This design was run with modified .lib files in place of the original ASAP7 PDK's. Gate delays, capacitances and power were changed (see the excerpt below), so these are not the results of the original ASAP7. The PDK's .lef, .gds and wire RC files are unchanged.

<file path="config.mk">
export PLATFORM = asap7
export DESIGN_NAME = uart_rx
export DESIGN_NICKNAME = d
export VERILOG_FILES = /design/src/rtl/uart_pkg.sv /design/src/rtl/uart_rx_sampler.sv /design/src/rtl/uart_rx.sv
export SDC_FILE = /design/constraint.sdc
export NUM_CORES = 1
export LEC_CHECK = 0
export ABC_AREA = 0
export BUFFER_PORTS_ARGS = -buffer_cell BUFx2_ASAP7_75t_R
export CORE_ASPECT_RATIO = 1.1
export CORE_MARGIN = 2
export CORE_UTILIZATION = 59
export CORNER = TC
export DETAILED_ROUTE_END_ITERATION = 12
export PLACE_DENSITY = 0.83
export SLEW_MARGIN = 30
export SYNTH_ARGS = -nofsm -noshare
export SYNTH_HDL_FRONTEND = slang
export SYNTH_SLANG_ARGS = --single-unit
export TC_NLDM_LIB_FILES = /design/modified/asap7sc7p5t_AO_RVT_TT_nldm_211120.lib /design/modified/asap7sc7p5t_INVBUF_RVT_TT_nldm_220122.lib /design/modified/asap7sc7p5t_OA_RVT_TT_nldm_211120.lib /design/modified/asap7sc7p5t_SIMPLE_RVT_TT_nldm_211120.lib /design/modified/asap7sc7p5t_SEQ_RVT_TT_nldm_220123.lib
</file>
<file path="constraint.sdc">
# times in ps, capacitances in fF
create_clock -name clk -period 230 [get_ports clk]
set_input_delay 57.5 -clock clk [delete_from_list [all_inputs] [get_ports clk]]
set_output_delay 57.5 -clock clk [all_outputs]
set_load 3 [all_outputs]
</file>
<file path="src/rtl/uart_pkg.sv">
// uart_pkg: shared UART state encodings and constants for receiver and transmitter
package uart_pkg;
  typedef enum logic [2:0] {IDLE, START, DATA, PARITY, STOP} rx_state_t;
  typedef enum logic [2:0] {TX_IDLE, TX_START, TX_DATA, TX_PARITY, TX_STOP} tx_state_t;
  localparam int BIT_CNT_W = 3;
  localparam logic LINE_IDLE = 1'b1;
endpackage

</file>
<file path="src/rtl/uart_rx_sampler.sv">
// uart_rx_sampler: bit-period counter flagging the mid-start and full-bit sample points
module uart_rx_sampler #(
  parameter int NO_OF_CLKS = 16,
  parameter int W = 4
) (
  input  logic clk,
  input  logic rst,
  input  logic clr,
  output logic mid,
  output logic full
);
  logic [W-1:0] cnt;
  always_ff @(posedge clk) cnt <= (!rst || clr) ? '0 : cnt + 1'b1;
  assign mid  = cnt == W'(NO_OF_CLKS / 2 - 1);
  assign full = cnt == W'(NO_OF_CLKS - 1);
endmodule

</file>
<file path="src/rtl/uart_rx.sv">
// uart_rx: UART receiver with optional parity; define UART_RX_MAJORITY_VOTE_EN for 2-of-3 bit voting
module uart_rx
  import uart_pkg::*;
#(
  parameter int PARITY_ON = 1,
  parameter int EVEN_PARITY = 1,
  parameter int DATA_SIZE = 8,
  parameter int NO_OF_CLKS = 16,
  parameter int SAMPLING_CNTR_WIDTH = 4
) (
  input  logic                 clk,
  input  logic                 rst,
  input  logic                 Rx_s,
  output logic [DATA_SIZE-1:0] Rx_out,
  output logic                 data_valid,
  output logic                 parity_err,
  output logic                 framing_err,
  output logic                 busy
);
  localparam logic ODD_PAR = EVEN_PARITY == 0;
  rx_state_t state;
  logic [1:0] sync;
  logic rx_q, bit_val, mid, full, clr, par_bad;
  logic [BIT_CNT_W-1:0] bit_cnt;
  logic [DATA_SIZE-1:0] shift;
  assign rx_q = sync[1];
  assign clr = (state == IDLE) | (state == START ? mid : full);
`ifdef UART_RX_MAJORITY_VOTE_EN
  // sync[0] is the value rx_q takes next cycle, so the vote needs no extra latency
  logic rx_prev;
  always_ff @(posedge clk) rx_prev <= !rst ? 1'b1 : rx_q;
  assign bit_val = (rx_prev & rx_q) | (rx_prev & sync[0]) | (rx_q & sync[0]);
`else
  assign bit_val = rx_q;
`endif
  uart_rx_sampler #(.NO_OF_CLKS(NO_OF_CLKS), .W(SAMPLING_CNTR_WIDTH)) sampler (
    .clk(clk), .rst(rst), .clr(clr), .mid(mid), .full(full)
  );
  always_ff @(posedge clk) begin
    if (!rst) begin
      sync <= 2'b11;
      state <= IDLE;
      bit_cnt <= '0;
      shift <= '0;
      par_bad <= 1'b0;
      Rx_out <= '0;
      data_valid <= 1'b0;
      parity_err <= 1'b0;
      framing_err <= 1'b0;
      busy <= 1'b0;
    end else begin
      sync <= {sync[0], Rx_s};
      data_valid <= 1'b0;
      case (state)
        IDLE: if (!rx_q) begin
          state <= START;
          busy <= 1'b1;
        end
        START: if (mid) begin
          state <= bit_val ? IDLE : DATA;
          busy <= !bit_val;
          bit_cnt <= '0;
        end
        DATA: if (full) begin
          shift <= {bit_val, shift[DATA_SIZE-1:1]};
          bit_cnt <= bit_cnt + 1'b1;
          if (bit_cnt == BIT_CNT_W'(DATA_SIZE - 1)) state <= (PARITY_ON != 0) ? PARITY : STOP;
        end
        PARITY: if (full) begin
          par_bad <= ^shift ^ bit_val ^ ODD_PAR;
          state <= STOP;
        end
        STOP: if (full) begin
          Rx_out <= shift;
          data_valid <= 1'b1;
          framing_err <= !bit_val;
          parity_err <= (PARITY_ON != 0) ? par_bad : 1'b0;
          state <= IDLE;
          busy <= 1'b0;
        end
        default: begin
          state <= IDLE;
          busy <= 1'b0;
        end
      endcase
    end
  end
endmodule

</file>
<file path="asap7_excerpts/config.mk">
# Some lines of asap7/config.mk
# The design's config.mk overrides what is set with ?=.
export DONT_USE_CELLS          = *x1p*_ASAP7* *xp*_ASAP7*
export DONT_USE_CELLS          += SDF* ICG*
export PLACE_DENSITY ?= 0.60
export MIN_ROUTING_LAYER       ?= M2
export MIN_CLK_ROUTING_LAYER   ?= M4
export MAX_ROUTING_LAYER       ?= M7
</file>
<file path="asap7_excerpts/tech.lef">
# Some lines of asap7/lef/asap7_tech_1x_201209.lef
LAYER M1
  TYPE ROUTING ;
  DIRECTION VERTICAL ;
  PITCH 0.036 ;
  WIDTH 0.018 ;
END M1
LAYER M2
  TYPE ROUTING ;
  DIRECTION HORIZONTAL ;
  WIDTH 0.018 ;
  PITCH 0.045 0.036 ;
END M2
LAYER M3
  TYPE ROUTING ;
  DIRECTION VERTICAL ;
  PITCH 0.036 ;
  WIDTH 0.018 ;
END M3
LAYER M4
  TYPE ROUTING ;
  DIRECTION HORIZONTAL ;
  PITCH 0.048 ;
  WIDTH 0.024 ;
END M4
LAYER M5
  TYPE ROUTING ;
  DIRECTION VERTICAL ;
  PITCH 0.048 ;
  WIDTH 0.024 ;
END M5
LAYER M6
  TYPE ROUTING ;
  DIRECTION HORIZONTAL ;
  PITCH 0.064 ;
  WIDTH 0.032 ;
END M6
LAYER M7
  TYPE ROUTING ;
  DIRECTION VERTICAL ;
  PITCH 0.064 ;
  WIDTH 0.032 ;
  TYPE ROUTING ;
  DIRECTION VERTICAL ;
END M7
# Some lines of asap7/lef/asap7sc7p5t_28_R_1x_220121a.lef
SITE asap7sc7p5t
  CLASS CORE ;
  SIZE 0.054 BY 0.270 ;
END asap7sc7p5t
</file>
<file path="asap7_excerpts/setRC.tcl">
# Some lines of asap7/setRC.tcl
# kohm/um and fF/um, for estimates until the routed wires are extracted.
set_layer_rc -layer M2 -resistance 4.62311E-02 -capacitance 1.84542E-01
set_layer_rc -layer M3 -resistance 3.63251E-02 -capacitance 1.53955E-01
set_layer_rc -layer M4 -resistance 2.03083E-02 -capacitance 1.89434E-01
set_layer_rc -layer M5 -resistance 1.93005E-02 -capacitance 1.71593E-01
set_layer_rc -layer M6 -resistance 1.18619E-02 -capacitance 1.76146E-01
set_layer_rc -layer M7 -resistance 1.25311E-02 -capacitance 1.47030E-01
set_wire_rc -signal -resistance 3.23151E-02 -capacitance 1.73323E-01
set_wire_rc -clock -resistance 5.13971E-02 -capacitance 1.44549E-01
</file>
<file path="asap7_excerpts/modified/cells.lib">
/* modified .lib (not the original values) */
/* An excerpt, not the whole library; the values are the modified ones that the flow read. It holds,
   for a selection of cell families, the type with the most instances after synthesis (run 1). Some
   cells of the worst setup path after synthesis (run 1) are included. Some of that path's arcs have
   their delay table, with only the index points near the path's slews and loads. Of an arc's
   conditions, only those that set its delay on the path are kept. Further tables are examples, with
   their first few index points only. Units and nominal conditions, the same in each file, are given
   once. Everything else is left out. */
/* /design/modified/asap7sc7p5t_AO_RVT_TT_nldm_211120.lib (modified) */
library (asap7sc7p5t_AO_RVT_TT_nldm_211120) {
  delay_model : table_lookup;
  capacitive_load_unit (1,ff);
  leakage_power_unit : "1pW";
  time_unit : "1ps";
  voltage_unit : "1V";
  input_threshold_pct_fall : 50;
  input_threshold_pct_rise : 50;
  nom_voltage : 0.7;
  output_threshold_pct_fall : 50;
  output_threshold_pct_rise : 50;
  slew_lower_threshold_pct_fall : 10;
  slew_lower_threshold_pct_rise : 10;
  slew_upper_threshold_pct_fall : 90;
  slew_upper_threshold_pct_rise : 90;
  lu_table_template (delay_template_7x7_x1) {
    variable_1 : input_net_transition;
    variable_2 : total_output_net_capacitance;
  }
  cell (AO21x1_ASAP7_75t_R) {
    area : 0.08748;
    leakage_power () {
      value : 120.12;
    }
    pin (Y) {
      direction : output;
      function : "(A1 * A2) + (B)";
      timing () {
        related_pin : "A1";
        timing_sense : positive_unate;
        timing_type : combinational;
        cell_rise (delay_template_7x7_x1) {
          index_1 ("5, 10, 20");
          index_2 ("0.72, 1.44, 2.88");
          values ( \
            "10.7702, 12.8842, 16.7254", \
            "11.4859, 13.5988, 17.4365", \
            "12.8004, 14.9156, 18.7611" \
          );
        }
      }
    }
    pin (A1) {
      direction : input;
      capacitance : 0.394778;
    }
    pin (A2) {
      direction : input;
      capacitance : 0.404714;
    }
    pin (B) {
      direction : input;
      capacitance : 0.405223;
    }
  }
}
/* /design/modified/asap7sc7p5t_INVBUF_RVT_TT_nldm_220122.lib (modified) */
library (asap7sc7p5t_INVBUF_RVT_TT_nldm_211120) {
  lu_table_template (delay_template_7x7_x1) {
    variable_1 : input_net_transition;
    variable_2 : total_output_net_capacitance;
  }
  cell (BUFx6f_ASAP7_75t_R) {
    area : 0.1458;
    leakage_power () {
      value : 392.901;
    }
    pin (Y) {
      direction : output;
      function : "A";
      timing () {
        related_pin : "A";
        timing_sense : positive_unate;
        timing_type : combinational;
        cell_rise (delay_template_7x7_x1) {
          index_1 ("5, 10");
          index_2 ("2.88, 5.76");
          values ( \
            "13.9545, 16.2549", \
            "15.5989, 17.8946" \
          );
        }
        cell_fall (delay_template_7x7_x1) {
          index_1 ("20, 40");
          index_2 ("5.76, 11.52, 23.04");
          values ( \
            "22.305, 25.8844, 32.2546", \
            "28.1222, 31.8259, 38.2484" \
          );
        }
      }
    }
    pin (A) {
      direction : input;
      capacitance : 0.890124;
    }
  }
  cell (INVx1_ASAP7_75t_R) {
    area : 0.04374;
    leakage_power () {
      value : 60.3674;
    }
    pin (Y) {
      direction : output;
      function : "!A";
      timing () {
        related_pin : "A";
        timing_sense : negative_unate;
        timing_type : combinational;
        cell_rise (delay_template_7x7_x1) {
          index_1 ("5, 10, 20");
          index_2 ("0.72, 1.44");
          values ( \
            "5.66386, 8.06982", \
            "7.13348, 9.52504", \
            "9.50642, 12.5203" \
          );
        }
      }
    }
    pin (A) {
      direction : input;
      capacitance : 0.595131;
    }
  }
}
/* /design/modified/asap7sc7p5t_OA_RVT_TT_nldm_211120.lib (modified) */
library (asap7sc7p5t_OA_RVT_TT_nldm_211120) {
  lu_table_template (delay_template_7x7_x1) {
    variable_1 : input_net_transition;
    variable_2 : total_output_net_capacitance;
  }
  power_lut_template (power_template_7x7_x1) {
    variable_1 : input_transition_time;
    variable_2 : total_output_net_capacitance;
  }
  cell (OA211x2_ASAP7_75t_R) {
    area : 0.11664;
    leakage_power () {
      value : 166.368;
    }
    pin (Y) {
      direction : output;
      function : "(A1 * B * C) + (A2 * B * C)";
      timing () {
        related_pin : "B";
        timing_sense : positive_unate;
        timing_type : combinational;
        when : "(A1 * !A2 * C)";
        cell_rise (delay_template_7x7_x1) {
          index_1 ("5, 10, 20");
          index_2 ("1.44, 2.88, 5.76");
          values ( \
            "17.742, 20.4785, 25.0448", \
            "18.5853, 21.3191, 25.8878", \
            "20.1639, 22.8963, 27.4606" \
          );
        }
      }
      internal_power () {
        related_pin : "C";
        when : "(!A1 * A2 * B)";
        rise_power (power_template_7x7_x1) {
          index_1 ("5, 10, 20");
          index_2 ("1.44, 2.88");
          values ( \
            "0.20617, 0.212942", \
            "0.20401, 0.210935", \
            "0.202472, 0.208866" \
          );
        }
      }
    }
    pin (A1) {
      direction : input;
      capacitance : 0.385593;
    }
    pin (A2) {
      direction : input;
      capacitance : 0.408357;
    }
    pin (B) {
      direction : input;
      capacitance : 0.311111;
    }
    pin (C) {
      direction : input;
      capacitance : 0.319519;
    }
  }
}
/* /design/modified/asap7sc7p5t_SIMPLE_RVT_TT_nldm_211120.lib (modified) */
library (asap7sc7p5t_SIMPLE_RVT_TT_nldm_211120) {
  lu_table_template (delay_template_7x7_x1) {
    variable_1 : input_net_transition;
    variable_2 : total_output_net_capacitance;
  }
  power_lut_template (power_template_7x7_x1) {
    variable_1 : input_transition_time;
    variable_2 : total_output_net_capacitance;
  }
  cell (AND3x1_ASAP7_75t_R) {
    area : 0.08748;
    leakage_power () {
      value : 62.4712;
    }
    pin (Y) {
      direction : output;
      function : "(A * B * C)";
      timing () {
        related_pin : "A";
        timing_sense : positive_unate;
        timing_type : combinational;
        cell_rise (delay_template_7x7_x1) {
          index_1 ("5, 10, 20");
          index_2 ("0.72, 1.44, 2.88");
          values ( \
            "13.799, 16.1819, 20.2571", \
            "14.6154, 17.0281, 21.0565", \
            "16.421, 18.7644, 22.8325" \
          );
        }
      }
    }
    pin (A) {
      direction : input;
      capacitance : 0.536677;
    }
    pin (B) {
      direction : input;
      capacitance : 0.503244;
    }
    pin (C) {
      direction : input;
      capacitance : 0.502584;
    }
  }
  cell (NAND2x1_ASAP7_75t_R) {
    area : 0.08748;
    leakage_power () {
      value : 107.658;
    }
    pin (Y) {
      direction : output;
      function : "(!A) + (!B)";
      timing () {
        related_pin : "B";
        timing_sense : negative_unate;
        timing_type : combinational;
        cell_rise (delay_template_7x7_x1) {
          index_1 ("10, 20");
          index_2 ("0.72, 1.44");
          values ( \
            "11.8895, 15.4073", \
            "15.5708, 19.6325" \
          );
        }
      }
      internal_power () {
        related_pin : "B";
        rise_power (power_template_7x7_x1) {
          index_1 ("5, 10, 20");
          index_2 ("0.72, 1.44, 2.88");
          values ( \
            "0.120215, 0.124997, 0.12887", \
            "0.115486, 0.119232, 0.123566", \
            "0.110807, 0.113658, 0.117976" \
          );
        }
      }
    }
    pin (A) {
      direction : input;
      capacitance : 0.732735;
    }
    pin (B) {
      direction : input;
      capacitance : 0.732845;
    }
  }
  cell (NOR2x1_ASAP7_75t_R) {
    area : 0.08748;
    leakage_power () {
      value : 59.9058;
    }
    pin (Y) {
      direction : output;
      function : "(!A * !B)";
      timing () {
        related_pin : "A";
        timing_sense : negative_unate;
        timing_type : combinational;
        cell_rise (delay_template_7x7_x1) {
          index_1 ("5, 10, 20");
          index_2 ("0.72, 1.44");
          values ( \
            "8.26157, 10.759", \
            "9.60001, 12.1172", \
            "11.7251, 14.526" \
          );
        }
      }
    }
    pin (A) {
      direction : input;
      capacitance : 0.670911;
    }
    pin (B) {
      direction : input;
      capacitance : 0.681511;
    }
  }
  cell (OR4x1_ASAP7_75t_R) {
    area : 0.10206;
    leakage_power () {
      value : 51.5196;
    }
    pin (Y) {
      direction : output;
      function : "(A) + (B) + (C) + (D)";
      timing () {
        related_pin : "B";
        timing_sense : positive_unate;
        timing_type : combinational;
        cell_fall (delay_template_7x7_x1) {
          index_1 ("20, 40");
          index_2 ("1.44, 2.88, 5.76");
          values ( \
            "37.8598, 43.8607, 53.9119", \
            "42.0703, 48.1081, 58.1481" \
          );
        }
      }
      timing () {
        related_pin : "D";
        timing_sense : positive_unate;
        timing_type : combinational;
        cell_fall (delay_template_7x7_x1) {
          index_1 ("20, 40");
          index_2 ("1.44, 2.88");
          values ( \
            "39.7016, 45.705", \
            "42.7958, 48.7689" \
          );
        }
      }
    }
    pin (A) {
      direction : input;
      capacitance : 0.548481;
    }
    pin (B) {
      direction : input;
      capacitance : 0.507707;
    }
    pin (C) {
      direction : input;
      capacitance : 0.503955;
    }
    pin (D) {
      direction : input;
      capacitance : 0.521853;
    }
  }
  cell (XNOR2x2_ASAP7_75t_R) {
    area : 0.16038;
    leakage_power () {
      value : 134.826;
    }
    pin (Y) {
      direction : output;
      function : "(A * B) + (!A * !B)";
      timing () {
        related_pin : "A";
        timing_sense : positive_unate;
        timing_type : combinational;
        when : "B";
        cell_rise (delay_template_7x7_x1) {
          index_1 ("5, 10");
          index_2 ("1.44, 2.88, 5.76");
          values ( \
            "23.0144, 26.8985, 33.5685", \
            "24.2279, 28.1114, 34.7828" \
          );
        }
      }
    }
    pin (A) {
      direction : input;
      capacitance : 0.787851;
    }
    pin (B) {
      direction : input;
      capacitance : 0.761682;
    }
  }
}
/* /design/modified/asap7sc7p5t_SEQ_RVT_TT_nldm_220123.lib (modified) */
library (asap7sc7p5t_SEQ_RVT_TT_nldm_220123) {
  lu_table_template (delay_template_7x7) {
    variable_1 : input_net_transition;
    variable_2 : total_output_net_capacitance;
  }
  power_lut_template (passive_power_template_7x1) {
    variable_1 : input_transition_time;
  }
  cell (DFFHQNx1_ASAP7_75t_R) {
    area : 0.2916;
    leakage_power () {
      value : 174.6;
    }
    pin (QN) {
      direction : output;
      function : "IQN";
      timing () {
        related_pin : "CLK";
        timing_sense : non_unate;
        timing_type : rising_edge;
        cell_fall (delay_template_7x7) {
          index_1 ("5, 10");
          index_2 ("1.44, 2.88, 5.76, 11.52");
          values ( \
            "38.9844, 45.3876, 54.9558, 70.8422", \
            "40.3222, 46.726, 56.2945, 72.177" \
          );
        }
      }
    }
    pin (CLK) {
      direction : input;
      capacitance : 0.32282;
      internal_power () {
        when : "(!D * !QN)";
        fall_power (passive_power_template_7x1) {
          index_1 ("5, 10, 20");
          values ( \
            "0.464808, 0.462028, 0.45725" \
          );
        }
      }
    }
    pin (D) {
      direction : input;
      capacitance : 0.379999;
    }
    ff (IQN,IQNN) {
      clocked_on : "CLK";
      next_state : "!D";
    }
  }
}
</file>
The following results are with the modified .lib, not the original.
**The excerpt's cells in the synthesized netlist (run 1)**

Cells by type:

| cell type | count | total area (um^2) |
|---|---|---|
| DFFHQNx1 | 33 | 9.623 |
| INVx1 | 28 | 1.225 |
| NAND2x1 | 21 | 1.837 |
| OA211x2 | 19 | 2.216 |
| BUFx6f | 11 | 1.604 |
| AND3x1 | 7 | 0.612 |
| XNOR2x2 | 6 | 0.962 |
| OR4x1 | 5 | 0.510 |
| AO21x1 | 5 | 0.437 |
| NOR2x1 | 3 | 0.262 |
| other types (14) | 52 | 5.234 |
| total | 190 | 24.524 |

**Cell delays on the worst setup path before layout (run 1)**

OpenSTA, ideal clock, no wires.

- Path kind: flip-flop to flip-flop
- Launch clock arrival: 0.0 ps

Arcs:

| cell type | pins | transitions | input transition (ps) | output load (fF) | cell delay (ps) | arrival at the output (ps) |
|---|---|---|---|---|---|---|
| DFFHQNx1 | CLK to QN | rise to fall | 0.0 | 3.20 | 45.1 | 45.1 |
| OR4x1 | B to Y | fall to fall | 28.5 | 4.05 | 49.7 | 94.8 |
| OR4x1 | D to Y | fall to fall | 33.0 | 2.09 | 44.4 | 139.3 |
| BUFx6f | A to Y | fall to fall | 21.4 | 7.00 | 23.5 | 162.8 |
| NAND2x1 | B to Y | fall to rise | 12.2 | 0.31 | 10.6 | 173.4 |
| OA211x2 | B to Y | rise to rise | 14.2 | 0.89 | 18.2 | 191.6 |
| BUFx6f | A to Y | rise to rise | 8.1 | 0.38 | 13.0 | 204.6 |

- Arrival: 204.6 ps
- Data required time: 221.7 ps
- Slack: 17.1 ps

The following results are with the modified .lib, not the original.
==> results of run 1 <==
per-layer routing:
metal  global-route usage, %  part of all wire (%)  routed length [um]
M6                         0                     0                   0
M3                      8.02                    48                 166
M2                      8.57                    41                 140
M4                      2.38                   8.2                  28
M5                      1.52                   2.0                   7
M7                         0                     0                   0
final cells by class:
type,count,area [sq um],area share (%)
clock buffer,7,0.773,3.04
multi-input combinational,100,10.6,41.8
timing repair buffer,21,1.69,6.66
clock inverter,1,0.0729,0.287
sequential,33,9.62,37.9
inverter,28,1.22,4.82
tap,48,1.40,5.51
critical path, stage by stage, from the launching register on:
cell,delay (ps)
DFFHQNx1,48
OR4x1,54
OR4x1,45
BUFx6f,26
OAI21x1,8
AND4x1,20
OA21x2,13
synthesized netlist by cell type, drive strengths merged, types with 4 or more instances:
| cell | count |
|---|---|
| AND3 | 7 |
| AO21 | 5 |
| AOI21 | 4 |
| BUF | 29 |
| DFFHQN | 33 |
| INV | 28 |
| NAND2 | 21 |
| OA21 | 6 |
| OA211 | 19 |
| OAI21 | 4 |
| OR3 | 5 |
| OR4 | 5 |
| XNOR2 | 7 |
sequential cells by signal (all words and copies together), names as in the netlist:
signal,flops
data_valid,1
bit_cnt,3
shift,8
sync,2
framing_err,1
parity_err,1
sampler.cnt,4
Rx_out,8
busy,1
state,3
par_bad,1
cells in the final DEF (no fill, tap or decap), types with 3 or more instances in the layout:
cell / instances
NAND2x1: 21
AOI21x1: 4
OA21x2: 6
INVx1: 28
BUFx2: 19
DFFHQNx1: 33
OA211x2: 19
OR3x1: 5
NOR2x1: 3
AND3x1: 7
OR4x1: 5
AO21x1: 5
XNOR2x2: 6
BUFx3: 6
XOR2x2: 3
OAI21x1: 4
AND2x2: 3
AND4x1: 3
kinds of logic after synthesis:
family,count (synthesis)
buffers and inverters,57
AOI/OAI and AO/OA,41
DFF,33
and+or+nand+nor,49
xor gates and xnor gates,10
how the worst max path moves through the flow:
| stage | from | endpoint | slack (ps) | cells after the start |
|---|---|---|---|---|
| after floorplan | sampler.cnt[0] | framing_err | 17 | 6 |
| after global placement | sampler.cnt[2] | Rx_out[3] | 17 | 5 |
| after detailed placement | sampler.cnt[2] | bit_cnt[2] | 10 | 6 |
| after CTS | sampler.cnt[2] | bit_cnt[2] | 8 | 6 |
| after global routing | sampler.cnt[2] | bit_cnt[2] | 0.6 | 6 |
| final | sampler.cnt[2] | bit_cnt[2] | 9 | 6 |
power groups by stage:
stage,registers (mW),clock network (mW),logic [mW]
after global placement,0.153,0,0.0339
after floorplan,0.152,0,0.0308
final,0.147,0.0892,0.0349
after global routing,0.147,0.0968,0.0368
after CTS,0.147,0.0900,0.0348
after detailed placement,0.153,0,0.0346
stage by stage:
| step | util (%) | setup slack [ps] | power (mW) | instance area [sq um] |
|---|---|---|---|---|
| floorplan | - | 17.1 | 0.182 | 24.5 |
| global placement | 62.6 | 16.8 | 0.187 | 24.6 |
| detailed placement | 62.6 | 10.0 | 0.187 | 24.6 |
| CTS | 64.8 | 8.42 | 0.272 | 25.4 |
| global route | 64.8 | 0.582 | 0.281 | 25.4 |
| finish | 64.8 | 9.10 | 0.271 | 25.4 |
==> reports/metrics.yaml, run 1 <==
route:
  detail_route.drc_violations: 0
  routed_wirelength_um: 343
  vias: 1441
  drt_pre_antenna_iters: 3
  drt_iter0_drc: 44
  post_drt_wl_per_cell_um: 1.44
  drt-vias-per-instance: 6.05
  detail-route-antenna-nets: 0
placed_design:
  gp_congestion: 0.498
  dpl.hpwl_um: 256
  dpl.cell_count: 230
  port_buffers: 14
cts:
  cts_made_buffers: 5
  cts_post_setup_buffers_inserted: 0
  post_cts_hold_buffer_count: 0
  post_cts.resized_instances: 0
  ctsRootBufferMaster: "BUFx2"
  cts.clk_slew.worst_paths_ps: 25
  clock_tree.htree_level_count: 2
  clock_tree.buffer_depth: 2
  clock_sinks: 33
  clk-insertion-delay-late_ps: 45
  tritoncts: "done"
logic_synthesis:
  post_synth_instance_area_sq_um: 24.5
  ys_seq_area_share_pct: 39.2
  synth-compound-area-share_pct: 18.7
  postSynthNetCount: 193
  synth-main-ff-cell: "DFFHQNx1"
  share_of_the_synthesized_netlist_area_taken_by_xor_and_xnor_gates_pct: 6.60
  yosys.area_share.adder_pct: 0
  ys.warnings.count: 1
  synthesis.instances: 190
  largest_family_of_logic_cells_by_synthesized_area: "compound AO/OA/AOI/OAI gates"
  post_synth_num_cell_types: 24
  postSynthAreaPerCell_sq_um: 0.129
  synth_top_cell_by_area: "DFFHQNx1"
  ys_async_sr_fraction_pct: 0
  ys_seq_elements: 33
  synth.top_cells.by_area: "DFFHQNx1, OA211x2, NAND2x1, BUFx6f, INVx1"
  synthDominantCellAreaShare_pct: 39.2
  synthSimpleGateAreaFrac_pct: 18.0
status:
  outcome: "finished, final reports clean"
power_and_ir_drop:
  worst_ir_drop_vdd_mv: 2.07
  power.net_switching_mw: 0.0689
  seqPwrFrac_pct: 54.2
  power.switching_fraction_pct: 25.4
  p_clk_share_pct: 32.9
  combinationalPowerShare_pct: 12.9
  power_per_cell_area_nw_per_um2: 10700
  total_leakage_power_nw: 21.9
  power_report.internal_total_mw: 0.202
sta:
  period_minus_slack_ps: 221
  final-max-slew-violation-count: 0
  finalCritPeriodShare_pct: 96.0
  maxSlewHeadroom_pct: 76.5
  clock-skew-final_ps: 4.40
  final_hold_viol_count: 0
  grt_setup_unrepaired: "no"
  timing_worst_slew_pin_value_ps: 75.3
  totalNegativeSetupSlack_ps: 0
  setup_viol_count_final: 0
  fin_hold_ws_ps: 33.7
  max_freq_ghz: 4.53
min_path:
  min_delay_path_depth: 2
  hold_path_startpoint: "Rx_s"
  timing.hold.worst.class: "input pin to flip-flop"
  worstHoldEndpoint: "sync[0]"
floorplan:
  initial_core_util_pct: 62.6
  design.die.area_sq_um: 109
  core_area_sq_um: 39.2
  row_count: 24
  top_level_ports: 15
  floorplan.die.width_um: 10.1
  chipHeight_um: 10.8
run:
  max_cap_viol_count: 0
worst_setup_path:
  register_to_register_setup_slack_ps: 9
  critical_path.endpoint_type: "flip-flop"
  worstRegToRegCells: 6
  critical_path_peak_fanout: 19
  r2r_end: "bit_cnt[2]"
  crit_arrival_ps: 257
  required_ps: 266
  r2r_start: "sampler.cnt[2]"
  timing_worst_setup_path_type: "flip-flop to flip-flop"
  startpoint_type: "flip-flop"
final_layout:
  finish.net_count: 192
  antenna_cells: 0
  final_cells: 238
  drive_above_1_share_pct: 35.8
  n_fill_cell: 214
  area_growth_pct: 3.57
global_routing:
  grt_pass1_vias: 1341
  grt_start_max_net_pins: 31
  grt_util_all_layers_pct: 4.19
  global_route_wire_length_before_repair_um: 583
  grt-ovfl-total: 0
(Power assumes the default switching activity.)
==> run 2: changes to the inputs <==
--- a/config.mk
+++ b/config.mk
@@ -12,7 +12,7 @@
 export CORE_UTILIZATION = 59
 export CORNER = TC
 export DETAILED_ROUTE_END_ITERATION = 12
-export PLACE_DENSITY = 0.83
+export PLACE_DENSITY = 0.8
 export SLEW_MARGIN = 30
 export SYNTH_ARGS = -nofsm -noshare
 export SYNTH_HDL_FRONTEND = slang
The following results are with the modified .lib, not the original.
==> run 2 against run 1 <==
  * Sequential share of layout area rose by 0.20 points
  * Global-route usage hardly changed
  * Critical path type unchanged
  * Final area shrank 0.52%
  * Critical path depth down 1
  * Largest power group unchanged
  * Sequential power is essentially flat
  * Worst hold slack improved by 0.28 ps
  * Core utilization fell by 0.33 points
  * Largest cell class unchanged
  * Setup slack worse by 1.9 ps
==> reports/metrics.yaml, run 2 (synthesis gave the netlist of run 1 again) <==
final_layout:
  mostFrequentLayoutCell: "DFFHQNx1"
  mostFrequentLayoutCells: "DFFHQNx1, INVx1, NAND2x1"
  antenna_cells: 0  # unchanged
  area_growth_pct: 3.03
  drive_above_1_share_pct: 35.8  # unchanged
  largestRegisters: "Rx_out (8), shift (8), sampler.cnt (4)"
  finish.net_count: 193  # +0.52%
  final_cells: 238  # unchanged
floorplan:
  row_count: 24  # unchanged
  floorplan.die.width_um: 10.1  # unchanged
  chipHeight_um: 10.8  # unchanged
  top_level_ports: 15  # unchanged
  core_area_sq_um: 39.2  # unchanged
  design.die.area_sq_um: 109  # unchanged
  initial_core_util_pct: 62.6  # unchanged
worst_setup_path:
  critical_path_peak_fanout: 14  # -5
  worstPathCellList: "OR4x1 > OR4x1 > BUFx6f > NAND2x1 > OA211x2"
  crit_top_cell: "OR4x1"
  critPathMaxStageDelay_ps: 56  # +2 ps
  startpoint_type: "flip-flop"
  timing.critical_path.slowest_stage_cell: "OR4x1"
  register_to_register_setup_slack_ps: 7  # -2 ps
  required_ps: 263  # -3 ps
  crit_arrival_ps: 256  # about the same
  timing_worst_setup_path_type: "flip-flop to flip-flop"
  critical_path.endpoint_type: "flip-flop"
sta:
  setup_viol_count_final: 0  # unchanged
  clock-skew-final_ps: 3.90  # -0.501 ps
  period_minus_slack_ps: 223  # +1.86 ps
  max_freq_ghz: 4.49  # -0.84%
  finalCritPeriodShare_pct: 96.9  # +0.81 points
  final-max-slew-violation-count: 0  # unchanged
  final_hold_viol_count: 0  # unchanged
  maxSlewHeadroom_pct: 76.3  # -0.19 points
  timing_worst_slew_pin_value_ps: 75.9  # +0.622 ps
  grt_setup_unrepaired: "no"
  totalNegativeSetupSlack_ps: 0  # unchanged
status:
  outcome: "finished, final reports clean"
placed_design:
  gp_congestion: 0.497  # -0.30%
  dpl.cell_count: 231  # +0.43%
  dpl.hpwl_um: 265  # +3.5%
  port_buffers: 14  # unchanged
route:
  route.m3.wl_um: 177  # +6.6%
  drt-vias-per-instance: 6.00  # -0.83%
  drt_iter0_drc: 23  # -48%
  drt_pre_antenna_iters: 3  # unchanged
  detail_route.drc_violations: 0  # unchanged
  vias: 1429  # -0.83%
  wl_m2_um: 135  # -3.6%
  post_drt_wl_per_cell_um: 1.47  # +1.7%
  routed_wirelength_um: 349  # +1.7%
  detail-route-antenna-nets: 0  # unchanged
  wl_m4_um: 28  # unchanged
min_path:
  timing.hold.worst.class: "input pin to flip-flop"
power_and_ir_drop:
  power_per_cell_area_nw_per_um2: 10000  # -6.1%
  worst_ir_drop_vdd_mv: 1.88  # -9.2%
  total_leakage_power_nw: 21.8  # -0.57%
cts:
  clk-insertion-delay-late_ps: 44  # about the same
  clock_tree.htree_level_count: 2  # unchanged
  cts_made_buffers: 5  # unchanged
  post_cts.resized_instances: 0  # unchanged
  ctsRootBufferMaster: "BUFx2"
  clock_tree.buffer_depth: 2  # unchanged
  cts_post_setup_buffers_inserted: 0  # unchanged
  cts.clk_slew.worst_paths_ps: 24  # about the same
  tritoncts: "done"
  post_cts_hold_buffer_count: 0  # unchanged
  clock_sinks: 33  # unchanged
run:
  max_cap_viol_count: 0  # unchanged
global_routing:
  grt_start_max_net_pins: 31  # unchanged
  grt-ovfl-total: 0  # unchanged
  grt_pass1_vias: 1410  # +5.1%
  global_route_wire_length_before_repair_um: 599  # +2.7%
  grt_util_all_layers_pct: 4.21  # +0.022 points
[run 2: cell type report]
type,count,area (sq um)
clock buffers,6,0.569
clock inverters,1,0.0583
fillers,192,13.9
inverters,28,1.22
multi-input cells,100,10.6
flip-flops and latches,33,9.62
well taps,48,1.40
repair buffers,22,1.78
[run 2: final timing paths]
check | startpoint | endpoint | cells past startpoint
min | Rx_s | sync[0] | 2
max reg2reg | sampler.cnt[2] | shift[6] | 5
max | sampler.cnt[2] | shift[6] | 5
min reg2reg | sync[0] | sync[1] | 1
[run 2: power by group]
group          leakage [nW]  total, mW  switching, mW  internal (mW)
combinational          15.6     0.0349         0.0188         0.0161
clock                 0.682     0.0712         0.0417         0.0295
sequential             5.50      0.147        0.00374          0.143
[run 2: worst max-delay path, delay by kind of cell, from the launching register on]
kind | cells | cell delay, ps
simple gates | 3 | 114
flops | 1 | 48
buf+inv | 1 | 30
compound gates | 1 | 18
[run 2: routing by layer]
layer / vias to the layer above / GRT usage, % / share of wire [%]
M1: 603 / - / -
M2: 758 / 8.20 / 39
M3: 56 / 8.63 / 51
M4: 12 / 2.31 / 8.0
M5: 0 / 1.33 / 2.0
M6: 0 / 0 / 0
M7: - / 0 / 0
[run 2: through the flow]
step	cell area, sq um	util [%]	power [mW]	hold WS, ps	setup WS [ps]
after floorplan	24.5	-	0.182	36.2	17.1
after CTS	25.3	64.5	0.254	33.7	8.96
after global routing	25.3	64.5	0.261	31.5	2.01
after global placement	24.6	62.9	0.187	37.2	15.8
final	25.3	64.5	0.253	34.0	7.24
after detailed placement	24.6	62.9	0.188	38.1	12.8
==> run 3: changes to the inputs <==
--- a/config.mk
+++ b/config.mk
@@ -6,12 +6,12 @@
 export NUM_CORES = 1
 export LEC_CHECK = 0
 export ABC_AREA = 0
-export BUFFER_PORTS_ARGS = -buffer_cell BUFx2_ASAP7_75t_R
 export CORE_ASPECT_RATIO = 1.1
 export CORE_MARGIN = 2
-export CORE_UTILIZATION = 59
+export CORE_UTILIZATION = 62
 export CORNER = TC
 export DETAILED_ROUTE_END_ITERATION = 12
+export DONT_BUFFER_PORTS = 1
 export PLACE_DENSITY = 0.8
 export SLEW_MARGIN = 30
 export SYNTH_ARGS = -nofsm -noshare
The following results are with the modified .lib, not the original.
==> run 3 against run 2 <==
  * Combinational power down 9.7%
  * Setup slack better by 5.3 ps
  * Clock skew shrank 1.4 ps
  * Wire length fell by 6.0%
  * Core utilization grew 0.82 points
  * Final cell count fell by 7.1%
  * Global-route usage down 0.21 points
  * Critical endpoint is now shift[0]
  * Largest cell class unchanged
  * Highest routed layer unchanged
==> reports/metrics.yaml, run 3 (synthesis gave the netlist of run 1 again) <==
sta:
  totalNegativeSetupSlack_ps: 0  # unchanged
  finalCritPeriodShare_pct: 94.5  # -2.3 points
  maxSlewHeadroom_pct: 83.9  # +7.6 points
  post-route-worst-setup-slack_ps: 12.6  # +5.31 ps
  clock-skew-final_ps: 2.53  # -1.37 ps
  final-max-slew-violation-count: 0  # unchanged
  max_freq_ghz: 4.60  # +2.4%
  period_minus_slack_ps: 217  # -5.31 ps
  setup_viol_count_final: 0  # unchanged
  timing_worst_slew_pin_value_ps: 51.5  # -24.4 ps
  grt_setup_unrepaired: "no"
  final_hold_viol_count: 0  # unchanged
global_routing:
  gr-usage-m2_pct: 8.02  # -0.18 points
  global_route_wire_length_before_repair_um: 546  # -8.8%
  grt_util_all_layers_pct: 4.00  # -0.21 points
  grt-ovfl-total: 0  # unchanged
  grt_use_m3_pct: 7.90  # -0.73 points
  globalRoute.busiestLayer: "M2"
  globalRoutem4Util_pct: 2.37  # +0.065 points
  grt_start_max_net_pins: 31  # unchanged
  grt_pass1_vias: 1295  # -8.2%
floorplan:
  top_level_ports: 15  # unchanged
  chipHeight_um: 10.6  # -1.5%
  design.die.area_sq_um: 106  # -3.0%
  core_area_sq_um: 36.9  # -5.9%
  row_count: 23  # -4.2%
  initial_core_util_pct: 66.5  # +3.9 points
  floorplan.die.width_um: 10.0  # -1.5%
final_layout:
  design_area_sq_um: 24.1  # -4.7%
  antenna_cells: 0  # unchanged
  mostFrequentLayoutCells: "DFFHQNx1, INVx1, NAND2x1"
  drive_above_1_share_pct: 30.3  # -5.5 points
  finalCoreUtilization_pct: 65.3  # +0.82 points
  largestRegisters: "Rx_out (8), shift (8), sampler.cnt (4)"
  area_growth_pct: -1.79
  finish.net_count: 178  # -7.8%
  layout.area.seq_sq_um: 9.62  # unchanged
  final_cells: 221  # -7.1%
  mostFrequentLayoutCell: "DFFHQNx1"
  multi_input_comb_area_sq_um: 10.6  # unchanged
  n_fill_cell: 199  # +3.6%
route:
  drt-vias-per-instance: 6.24  # +3.9%
  vias: 1379  # -3.5%
  drt_iter0_drc: 16  # -30%
  post_drt_wl_per_cell_um: 1.48  # +1.2%
  detail-route-antenna-nets: 0  # unchanged
  detail_route.drc_violations: 0  # unchanged
  routed_wirelength_um: 328  # -6.0%
  drt_pre_antenna_iters: 2  # -1
placed_design:
  dpl.cell_count: 214  # -7.4%
  place_ws_ps: 16.1  # +3.28 ps
  gp_congestion: 0.503  # +1.4%
  placed_cell_area_sq_um: 23.5  # -4.7%
  port_buffers: 0  # -14
  dpl.hpwl_um: 242  # -8.8%
worst_setup_path:
  critical_path_peak_fanout: 16  # +2
  timing_worst_setup_path_type: "flip-flop to flip-flop"
  crit_arrival_ps: 251  # -5 ps
  critical_path.endpoint_type: "flip-flop"
  required_ps: 264  # about the same
  startpoint_type: "flip-flop"
status:
  outcome: "finished, final reports clean"
cts:
  cts_made_buffers: 5  # unchanged
  cts.clk_slew.worst_paths_ps: 20  # -3 ps
  clock_tree.htree_level_count: 2  # unchanged
  cts_post_setup_buffers_inserted: 0  # unchanged
  ctsRootBufferMaster: "BUFx2"
  post_cts_hold_buffer_count: 0  # unchanged
  tritoncts: "done"
  clk-insertion-delay-late_ps: 42  # about the same
  clock_sinks: 33  # unchanged
  clock_tree.buffer_depth: 2  # unchanged
  post_cts.resized_instances: 0  # unchanged
run:
  max_cap_viol_count: 0  # unchanged
min_path:
  timing.hold.worst.class: "input pin to flip-flop"
power_and_ir_drop:
  power_per_cell_area_nw_per_um2: 10200  # +2.3%
  total_leakage_power_nw: 20.0  # -8.5%
  worst_ir_drop_vdd_mv: 2.92  # +55%
-- run 3: cell types whose count changed in the layout (fill, tap and decap cells not counted) --
| cell | previous run | this run |
|---|---|---|
| BUFx3 | 7 | 6 |
| INVx2 | 1 | 0 |
| BUFx8 | 0 | 1 |
| BUFx2 | 19 | 6 |
| BUFx10 | 1 | 0 |
-- run 3: path summary, 6_finish.rpt --
| kind | endpoint | slack [ps] | start | depth (start not counted) |
|---|---|---|---|---|
| worst max-delay path | shift[0] | 13 | sampler.cnt[2] | 5 |
| worst max register to register | shift[0] | 13 | sampler.cnt[2] | 5 |
| worst min register to register | sync[1] | 37 | sync[0] | 1 |
| worst min-delay path | sync[1] | 11 | rst | 1 |
-- run 3: area by class of cell --
type | count | area share, %
Multi-Input combinational cell | 100 | 44.1
Inverter | 28 | 5.08
Sequential cell | 33 | 40.0
Clock buffer | 7 | 2.54
Tap cell | 46 | 5.57
Timing Repair Buffer | 7 | 2.78
-- run 3: worst max-delay path, stage by stage (launching register included) --
cell      delay, ps
DFFHQNx1         47
OR4x1            46
OR4x1            53
BUFx6f           30
NAND2x1          14
OA211x2          18
-- run 3: stage by stage --
step / total power, mW / hold slack, ps
2_1_floorplan: 0.182 / 36.2
3_3_place_gp: 0.184 / 37.2
3_5_place_dp: 0.184 / 36.8
4_1_cts: 0.248 / 9.68
5_1_grt: 0.255 / 7.75
6_report: 0.247 / 11.3
-- run 3: metal layers --
layer	wire length, um	part of all wire, %
M2	130	40
M3	160	49
M4	31	9.5
M5	6	1.8
M6	0	0
M7	0	0
-- run 3: where the power goes --
part	switching [mW]	internal (mW)	total, mW
clock	0.0388	0.0290	0.0678
sequential	0.00406	0.143	0.147
combinational	0.0164	0.0151	0.0315
